==> config.mk <==
export PLATFORM = ihp-sg13g2
export DESIGN_NAME = id_ex_stage
export DESIGN_NICKNAME = d
export VERILOG_FILES = /design/src/rtl/id_ex_stage.sv
export SDC_FILE = /design/constraint.sdc
export NUM_CORES = 1
export LEC_CHECK = 0
export BUFFER_PORTS_ARGS = -buffer_cell sg13g2_buf_2
export CORE_MARGIN = 24
export CORE_UTILIZATION = 44
export DETAILED_ROUTE_END_ITERATION = 6
export PLACE_DENSITY_LB_ADDON = 0.1
export SLEW_MARGIN = 20
export SYNTH_ARGS = -nofsm -noshare
export SYNTH_HDL_FRONTEND = slang
export SYNTH_SLANG_ARGS = --single-unit
==> constraint.sdc <==
create_clock -name iclk -period 1.5 [get_ports iclk]
set_input_delay 0.3 -clock iclk [delete_from_list [all_inputs] [get_ports iclk]]
set_output_delay 0.3 -clock iclk [all_outputs]
set_load 0.02 [all_outputs]
==> src/rtl/id_ex_stage.sv <==
// id_ex_stage -- ID/EX pipeline register of the MIPS datapath.
//
// Captures decoded control, register-file operands, the sign-extended
// immediate and register specifiers at the end of ID and presents them to EX
// for one cycle. Supports hazard-unit stall (hold everything) and flush
// (insert a bubble), and keeps a saturating count of inserted bubbles.
//
// Parameters:
//   WIDTH  datapath width of operands and immediate (default 32)
//   CNT_W  width of the bubble counter (default 16)
//
// Ports:
//   iclk, irst             clock, synchronous active-high reset
//   iStall, iFlush         hazard-unit hold / bubble request (flush wins)
//   iValid                 ID holds a real instruction
//   iRegWrite..iALUSrc     decoded control bits, iALUOp ALU operation class
//   iReadData1/2, iSignImm operands and sign-extended immediate
//   iRs, iRt, iRd          register specifiers
//   iWBRegWrite/iWBReg/iWBData  write-back port (bypass build only)
//   o*                     registered copies of the matching inputs
//   ofunct                 oSignImm[5:0], feeds the ALU control unit
//   oBubbles               saturating count of bubbles since reset
//
// Optional feature: define ID_EX_WB_BYPASS_EN to let a same-cycle register
// file write (WB port) override the rs/rt operands captured on a load.

module id_ex_stage #(
  parameter int WIDTH = 32,
  parameter int CNT_W = 16
) (
  input  logic             iclk,
  input  logic             irst,
  input  logic             iStall,
  input  logic             iFlush,
  input  logic             iValid,
  input  logic             iRegWrite,
  input  logic             iMemtoReg,
  input  logic             iMemRead,
  input  logic             iMemWrite,
  input  logic             iRegDst,
  input  logic             iALUSrc,
  input  logic [1:0]       iALUOp,
  input  logic [WIDTH-1:0] iReadData1,
  input  logic [WIDTH-1:0] iReadData2,
  input  logic [WIDTH-1:0] iSignImm,
  input  logic [4:0]       iRs,
  input  logic [4:0]       iRt,
  input  logic [4:0]       iRd,
  input  logic             iWBRegWrite,
  input  logic [4:0]       iWBReg,
  input  logic [WIDTH-1:0] iWBData,
  output logic             oValid,
  output logic             oRegWrite,
  output logic             oMemtoReg,
  output logic             oMemRead,
  output logic             oMemWrite,
  output logic             oRegDst,
  output logic             oALUSrc,
  output logic [1:0]       oALUOp,
  output logic [WIDTH-1:0] oReadData1,
  output logic [WIDTH-1:0] oReadData2,
  output logic [WIDTH-1:0] oSignImm,
  output logic [4:0]       oRs,
  output logic [4:0]       oRt,
  output logic [4:0]       oRd,
  output logic [5:0]       ofunct,
  output logic [CNT_W-1:0] oBubbles
);

  typedef struct packed {
    logic             valid;
    logic             reg_write;
    logic             mem_to_reg;
    logic             mem_read;
    logic             mem_write;
    logic             reg_dst;
    logic             alu_src;
    logic [1:0]       alu_op;
    logic [WIDTH-1:0] rd1;
    logic [WIDTH-1:0] rd2;
    logic [WIDTH-1:0] imm;
    logic [4:0]       rs;
    logic [4:0]       rt;
    logic [4:0]       rd;
  } stage_t;

  stage_t           stage_d, stage_q;
  logic [CNT_W-1:0] bubbles_d, bubbles_q;
  logic             bubble;
  logic [WIDTH-1:0] op1, op2;

  // Operand selection: the register file is written at the end of the cycle
  // it is read, so an optional bypass forwards the WB data into the capture.
`ifdef ID_EX_WB_BYPASS_EN
  always_comb begin
    op1 = iReadData1;
    op2 = iReadData2;
    if (iWBRegWrite && (iWBReg != 5'd0) && (iWBReg == iRs)) op1 = iWBData;
    if (iWBRegWrite && (iWBReg != 5'd0) && (iWBReg == iRt)) op2 = iWBData;
  end
`else
  logic unused_wb;
  assign unused_wb = ^{iWBRegWrite, iWBReg, iWBData};
  assign op1 = iReadData1;
  assign op2 = iReadData2;
`endif

  always_comb begin
    // NOTE: every signal gets a default first so no path leaves it unassigned
    // and no latch is inferred.
    stage_d   = stage_q;
    bubbles_d = bubbles_q;
    bubble    = 1'b0;

    if (iFlush) begin
      // Bubble: control cleared, data/specifiers zeroed for a tidy state.
      stage_d = '0;
      bubble  = 1'b1;
    end else if (!iStall) begin
      stage_d.valid      = iValid;
      stage_d.reg_write  = iRegWrite;
      stage_d.mem_to_reg = iMemtoReg;
      stage_d.mem_read   = iMemRead;
      stage_d.mem_write  = iMemWrite;
      stage_d.reg_dst    = iRegDst;
      stage_d.alu_src    = iALUSrc;
      stage_d.alu_op     = iALUOp;
      stage_d.rd1        = op1;
      stage_d.rd2        = op2;
      stage_d.imm        = iSignImm;
      stage_d.rs         = iRs;
      stage_d.rt         = iRt;
      stage_d.rd         = iRd;
      // An invalid slot from ID is itself a bubble: never let stale control
      // bits reach EX/MEM/WB.
      if (!iValid) begin
        stage_d.reg_write  = 1'b0;
        stage_d.mem_to_reg = 1'b0;
        stage_d.mem_read   = 1'b0;
        stage_d.mem_write  = 1'b0;
        stage_d.reg_dst    = 1'b0;
        stage_d.alu_src    = 1'b0;
        stage_d.alu_op     = 2'b00;
        bubble             = 1'b1;
      end
    end

    // Saturate at all-ones rather than wrapping.
    if (bubble && (bubbles_q != {CNT_W{1'b1}})) bubbles_d = bubbles_q + CNT_W'(1);
  end

  always_ff @(posedge iclk) begin
    // NOTE: state registers use non-blocking assignments so every flop samples
    // pre-edge values regardless of statement order.
    if (irst) begin
      stage_q   <= '0;
      bubbles_q <= '0;
    end else begin
      stage_q   <= stage_d;
      bubbles_q <= bubbles_d;
    end
  end

  assign oValid     = stage_q.valid;
  assign oRegWrite  = stage_q.reg_write;
  assign oMemtoReg  = stage_q.mem_to_reg;
  assign oMemRead   = stage_q.mem_read;
  assign oMemWrite  = stage_q.mem_write;
  assign oRegDst    = stage_q.reg_dst;
  assign oALUSrc    = stage_q.alu_src;
  assign oALUOp     = stage_q.alu_op;
  assign oReadData1 = stage_q.rd1;
  assign oReadData2 = stage_q.rd2;
  assign oSignImm   = stage_q.imm;
  assign oRs        = stage_q.rs;
  assign oRt        = stage_q.rt;
  assign oRd        = stage_q.rd;
  assign ofunct     = stage_q.imm[5:0];
  assign oBubbles   = bubbles_q;

endmodule

# == After elaboration in Yosys (flattened, before gate mapping) ==
# Index checks and enable logic that the tools add are counted.
# totals
rom_bits,0
inputBits,162
ramBits,0
latch_bits,0
memories,0
out_inout_bits,142
word_cells,23
reg_bits,136
# classes
div,0
magnitude_cmp,0
n_reduce_logical,2
bitwise_logic,0
n_mux,4
n_eq_ne,1
add_sub_neg,1
mul,0
shift,0
# op_table
op,count
adder 16 x 1 -> 16 bit (second input constant),1
!= test 16 bit (second input constant),1
2-to-1 mux 8 bit,1
2-to-1 mux 1 bit,3
OR reduction 2 bit,1
logical AND 1 bit,1

# == Depth between registers and ports, before layout ==
# Gate-level depths: netlist of the first run.
# logic_depth
word_depth,4
ltp_mapped,6
ltp_nobuf,4

# == Worst setup path before layout of the first run ==
# No wires, ideal clock.
# synth_path
kind,reg2reg
startpoint,"reg bubbles_q[6], in the netlist oBubbles[6]"
endpoint,"reg bubbles_q[1], in the netlist oBubbles[1]"
stages_incl_launch_ff,7
setup_slack_ps,389
period_less_slack_ps,1111
required_time_ps,1378
t_arrival_ps,989
path_buffers,2
setup_ps,122
path_cell_list,dfrbpq_1 > and4_1 > buf_8 > and4_1 > buf_2 > nand3b_1 > mux2_1
# synth_via
elab_chain_cells,2
# synth_lines
item,line,rtl
start: declaration,88,"logic [CNT_W-1:0] bubbles_d, bubbles_q;"
start signal: assignment,160,bubbles_q <= bubbles_d;
!= test 16 bit,149,if (bubble && (bubbles_q != {CNT_W{1'b1}})) bubbles_d = bubbles_q + CNT_W'(1);
logical AND 1 bit,149,
# Every way passes these cells.
# A chain may end at the register's enable or synchronous reset.

# == Final worst setup path of the first run ==
# layout_path
startpoint,"reg bubbles_q[0], in the netlist oBubbles[0]"
endpoint,"reg bubbles_q[7], in the netlist oBubbles[7]"
# layout_via
elab_chain_cells,2
word_cells_on_any_way,3
classes_between,add/sub (1); eq/ne (1); reduce/logical (1)
# layout_lines
item
"parallel branches: the longest is 2 deep, another holds adder 16 x 1 -> 16 bit"
# Parallel ways; which one is timed is not known.

==> flow_summary.toml, run 1 <==
[clocking]
cts_hold_buf = 0
h-tree-depth = 5
cts_inserted_buffers = 49
clkTransAtPathRegs_ps = 20
tritoncts = "done"
cts-root-buf = "buf_8"
clk_path_buf_depth = 3
cts_sinks = 136
post_cts.resized_instances = 0
insertion_delay_ps = 370
cts_setup_buffers = 0

[routing]
drt-initial-drc-count = 246
via_per_inst = 4.85
wl_metal2_um = 14100
ant_nets = 0
drtPass1Iterations = 4
wl_um = 27400
post_drt_wl_per_cell_um = 24.7
vias = 5391
metal3RoutedLength_um = 13000
wl_metal4_um = 292
drc = 0

[place]
place.gp.congestion = 0.610
dp_hpwl_um = 22400
place.port_buffers = 265
dpl.cell_count = 1055
place_ws_ps = 258

[grt]
gr-usage-all-layers_pct = 8.56
overflow = 0
grt_max_degree = 17
first_global_vias = 5879
grt_pass1_wl_um = 40600
grt_util_metal2_pct = 20.4
grt_util_metal4_pct = 0
top_usage_layer = "Metal2"
antenna_found_initial = 0
grt_util_metal3_pct = 14.4

[setup_path]
path_class = "flip-flop to flip-flop"
critPathTopFamily = "simple AND/OR/NAND/NOR gates"
cp.depth = 5
cp.required_ps = 1750
slowest_delay_ps = 240
rr_worst_depth = 5
crit_buf_inv = 1
worst_setup_path_start_kind = "flip-flop"
crit_path_cell_trace = "and4_1 > nand2_2 > buf_1 > nor4_1 > mux2_1"
worstPathArrival_ps = 1440
cp-end-kind = "flip-flop"
slowest_stage = "dfrbpq_1"
cp_max_fo = 7

[synth]
synthesis.instances = 634
yosysUniqueCellTypes = 26
syn_avg_cell_area_sq_um = 17.4
synth_top_cell_area_share_pct = 60.4
synth-seq-area-share_pct = 60.4
yosysWarnings = 1
yosysTopAreaCell = "dfrbpq_1"
ys_top_cells_by_area = "dfrbpq_1, a21oi_1, nand2b_1"
ys_ff_latch = 136
syn_area_sq_um = 11000

[sta]
drv_slew = 0
min_period_ps = 1190
hold_violations = 0
drv_fanout = 1
setup_ws_ps = 312
holdWs_ps = 109
final.setup.tns_ps = 0
rsz0062_at_grt = "false"
clock.fmax_mhz = 841
clock_skew_ps = 4.96
slew_headroom_pct = 87.9
setup_viol = 0
worst_pin_slew_ps = 302
min_period_over_period_pct = 79.2

[layout]
nNetsFinal = 1268
fillerInstances = 1259
layout_common_cells = "buf_2, dfrbpq_1, tiehi"
drive_gt1_share_pct = 28.9
finalNonFillerCells = 1112
final_common_cell = "buf_2"
areaGrowthSynthToFinish_pct = 45.9
diodes = 0

[pwr]
power_mw = 10.1
peakVddDrop_uv = 11400
p_leak_nw = 624
powerDensity_nw_per_um2 = 627

[run_status]
status = "finished, violations left"
violations = "max-fanout violations"

[worst_hold_path]
hold_path_depth = 3
hold_class = "primary input to flip-flop"

[floorplanning]
die_area_sq_um = 42600
coreArea_sq_um = 24500
die_h_um = 206
die_w_um = 206
num_rows = 41
io_pins = 304
initial_core_util_pct = 45.1
tap_cells = 0

[flow_run]
cap_violations = 0
## worst paths after layout
path | startpoint | to | slack, ps
worst min-delay path | iReadData2[20] | oReadData2[20] | 110
worst min register to register | oSignImm[20] | oSignImm[20] | 290
worst max register to register | oBubbles[0] | oBubbles[7] | 310
worst max-delay path | oBubbles[0] | oBubbles[7] | 310
## Yosys cell counts
cell and n:
dfrbpq_1 136, a21oi_1 116, nand2_1 116, nand2b_1 111
buf_1 37, nor2_1 27, buf_2 14, a22oi_1 9
mux2_1 9, nor2b_1 9, inv_1 8, nor3_1 6
nor4_1 6, and4_1 5, nand3_1 4, nand4_1 4
a221oi_1 3, o21ai_1 3, buf_8 2, or2_1 2
or3_1 2, and2_1 1, nand2_2 1, nand3b_1 1
nor4_2 1, tiehi 1
## cells by family after synthesis
kind of cell,count (synthesis),share of synthesized area [%]
other,1,0.0658
multiplexers,9,1.48
flip-flops,136,60.4
buffers and inverters,61,4.41
AND/OR/NAND/NOR,296,22.6
AO/OA/AOI/OAI,131,11.1
## through the flow
step,utilization [%],area (sq um)
finish,65.8,16100
global route,65.8,16100
CTS,65.8,16100
detailed placement,59.5,14600
global placement,59.5,14600
floorplan,-,12000
## layout make-up
class | count | area, sq um | area share (%)
sequential | 136 | 6660 | 41.4
multi-input combinational | 436 | 3880 | 24.1
timing repair buffer | 339 | 2980 | 18.5
clock buffer | 49 | 1500 | 9.34
tie | 136 | 987 | 6.13
clock inverter | 8 | 43.5 | 0.270
inverter | 8 | 43.5 | 0.270
## sequential cells by signal (all words and copies together) (netlist names), 2 cells and up
| register | count |
|---|---|
| oRd | 5 |
| oALUOp | 2 |
| oRt | 5 |
| oReadData1 | 32 |
| oRs | 5 |
| oReadData2 | 32 |
| oSignImm | 32 |
| oBubbles | 16 |
## report_power, final
part | switching (mW) | internal, mW | total, mW
clock network | 1.29 | 3.17 | 4.46
registers | 0.0346 | 5.04 | 5.07
logic | 0.307 | 0.250 | 0.557
total | 1.63 | 8.46 | 10.1
## metal layers
| metal | part of all wire, % | up-vias |
|---|---|---|
| Metal3 | 47 | 36 |
| Metal4 | 1.1 | 0 |
| Metal1 | - | 3022 |
| Metal5 | 0 | - |
| Metal2 | 51 | 2333 |
## worst min-delay path: stages
cell and delay (ps):
buf_2 60, nand2b_1 30, a21oi_1 50
(Power assumes the default switching activity.)
==> run 2, diff against run 1 <==
==> constraint.sdc (replaced) <==
create_clock -name iclk -period 1.17 [get_ports iclk]
set_input_delay 0.234 -clock iclk [delete_from_list [all_inputs] [get_ports iclk]]
set_output_delay 0.234 -clock iclk [all_outputs]
set_load 0.02 [all_outputs]
==> flow_summary.toml, run 2 (synthesis gave the netlist of run 1 again) <==
[worst_hold_path]
hold_path_depth = 3
holdPathEnd = "oRs[0]"
hp-start = "iRs[0]"
hold_class = "primary input to flip-flop"

[pwr]
combPwrFrac_pct = 5.6
powerDensity_nw_per_um2 = 799
p_int_mw = 10.8
peakVddDrop_uv = 9440
seq_power_share_pct = 50.1
pwr-share-clk_pct = 44.3
switching_share_pct = 16.4
p_leak_nw = 615
p_switching_mw = 2.12

[floorplanning]
io_pins = 304
num_rows = 41
coreArea_sq_um = 24500
die_area_sq_um = 42600
initial_core_util_pct = 45.1
tap_cells = 0
die_h_um = 206
die_w_um = 206

[routing]
wl_um = 28000
drtPass1Iterations = 4
drc = 0
via_per_inst = 4.86
ant_nets = 0
vias = 5492
post_drt_wl_per_cell_um = 24.8
drt-initial-drc-count = 176

[clocking]
h-tree-depth = 5
clk_path_buf_depth = 3
insertion_delay_ps = 370
tritoncts = "done"
cts_setup_buffers = 0
cts_hold_buf = 0
clkTransAtPathRegs_ps = 30
cts-root-buf = "buf_8"
cts_inserted_buffers = 49
cts_sinks = 136
post_cts.resized_instances = 0

[grt]
grt_max_degree = 17
grt_util_metal2_pct = 20.4
overflow = 0
grt_pass1_wl_um = 40000
gr-usage-all-layers_pct = 8.53
grt_util_metal4_pct = 0
antenna_found_initial = 0
top_usage_layer = "Metal2"
first_global_vias = 5707
grt_util_metal3_pct = 14.3

[sta]
rsz0062_at_grt = "false"
clock.fmax_mhz = 919
final.setup.tns_ps = 0
hold_violations = 0
setup_ws_ps = 81.5
min_period_over_period_pct = 93.0
drv_slew = 0
drv_fanout = 1
min_period_ps = 1090
worst_pin_slew_ps = 243
holdWs_ps = 43.8
clock_skew_ps = 4.76
setup_viol = 0
slew_headroom_pct = 90.3

[layout]
final_common_cell = "buf_2"
layout_common_cells = "buf_2, dfrbpq_1, tiehi"
areaGrowthSynthToFinish_pct = 47.2
drive_gt1_share_pct = 29.2
diodes = 0
nNetsFinal = 1285
seq_area_sq_um = 6660
fillerInstances = 1276
multi_input_area_sq_um = 3880

[setup_path]
slowest_delay_ps = 210
crit_path_cell_trace = "and4_1 > o21ai_1 > nor4_1 > mux2_1"
worstReg2RegEnd = "oBubbles[11]"
cp.required_ps = 1410
cp-end-kind = "flip-flop"
crit_buf_inv = 0
path_class = "flip-flop to flip-flop"
cp_max_fo = 5
rr_worst_depth = 4
slowest_stage = "and4_1"
worstPathArrival_ps = 1330
r2r_start = "oBubbles[8]"
worst_setup_path_start_kind = "flip-flop"
critPathTopFamily = "simple AND/OR/NAND/NOR gates"
worst-r2r-setup-slack_ps = 80

[place]
place.port_buffers = 265
place.gp.congestion = 0.612
dp_hpwl_um = 22700
place_ws_ps = 48.1

[run_status]
violations = "max-fanout violations"
status = "finished, violations left"

[flow_run]
cap_violations = 0
==> run 2: changes by cell type in the layout (fill, tap and decap cells not counted) <==
cell	change
buf_1	+8
buf_2	+7
buf_4	+3
buf_8	-1
==> run 2: stage by stage <==
step / std cells / utilization [%] / cell area, sq um / power [mW]
finish: 1129 / 66.4 / 16200 / 13.0
global route: 1129 / 66.4 / 16200 / 13.4
CTS: 1128 / 66.3 / 16200 / 13.1
detailed placement: 1071 / 60.0 / 14700 / 7.26
global placement: 1071 / 60.0 / 14700 / 7.25
floorplan: 769 / - / 12000 / 6.92
==> run 2: how the worst max path moves through the flow <==
stage                  from             to  slack [ps]  depth (start not counted)
5_1_grt         oBubbles[8]   oBubbles[12]          10                          4
4_1_cts        oBubbles[12]   oBubbles[14]          60                          5
6_report        oBubbles[8]   oBubbles[11]          80                          4
3_3_place_gp         iFlush  oReadData2[8]          50                          5
2_1_floorplan   oBubbles[6]    oBubbles[1]          60                          6
3_5_place_dp         iFlush  oReadData2[8]          50                          5
==> run 2: layer usage <==
layer	routed length, um	vias up	part of all wire [%]
Metal1	-	3049	-
Metal2	14600	2377	52
Metal3	13000	66	46
Metal4	372	0	1.3
Metal5	0	-	0
==> run 2: cell type report <==
type	count	share of cell area, %
Tie cell	136	6.08
Sequential cell	136	41.0
Inverter	8	0.268
Clock buffer	49	9.26
Timing Repair Buffer	356	19.2
Clock inverter	8	0.268
Multi-Input combinational cell	436	23.9
==> run 2: worst register-to-register path: stages, from the launching register on <==
cell and delay [ps]:
dfrbpq_1 190, and4_1 210, o21ai_1 150, nor4_1 210, mux2_1 210
==> run 2: power groups by stage <==
stage	registers (mW)	clock network, mW	logic [mW]
after floorplan	6.61	0	0.305
after global placement	6.54	0	0.715
after detailed placement	6.54	0	0.721
after CTS	6.49	5.83	0.724
after global routing	6.50	6.09	0.799
final	6.49	5.75	0.727
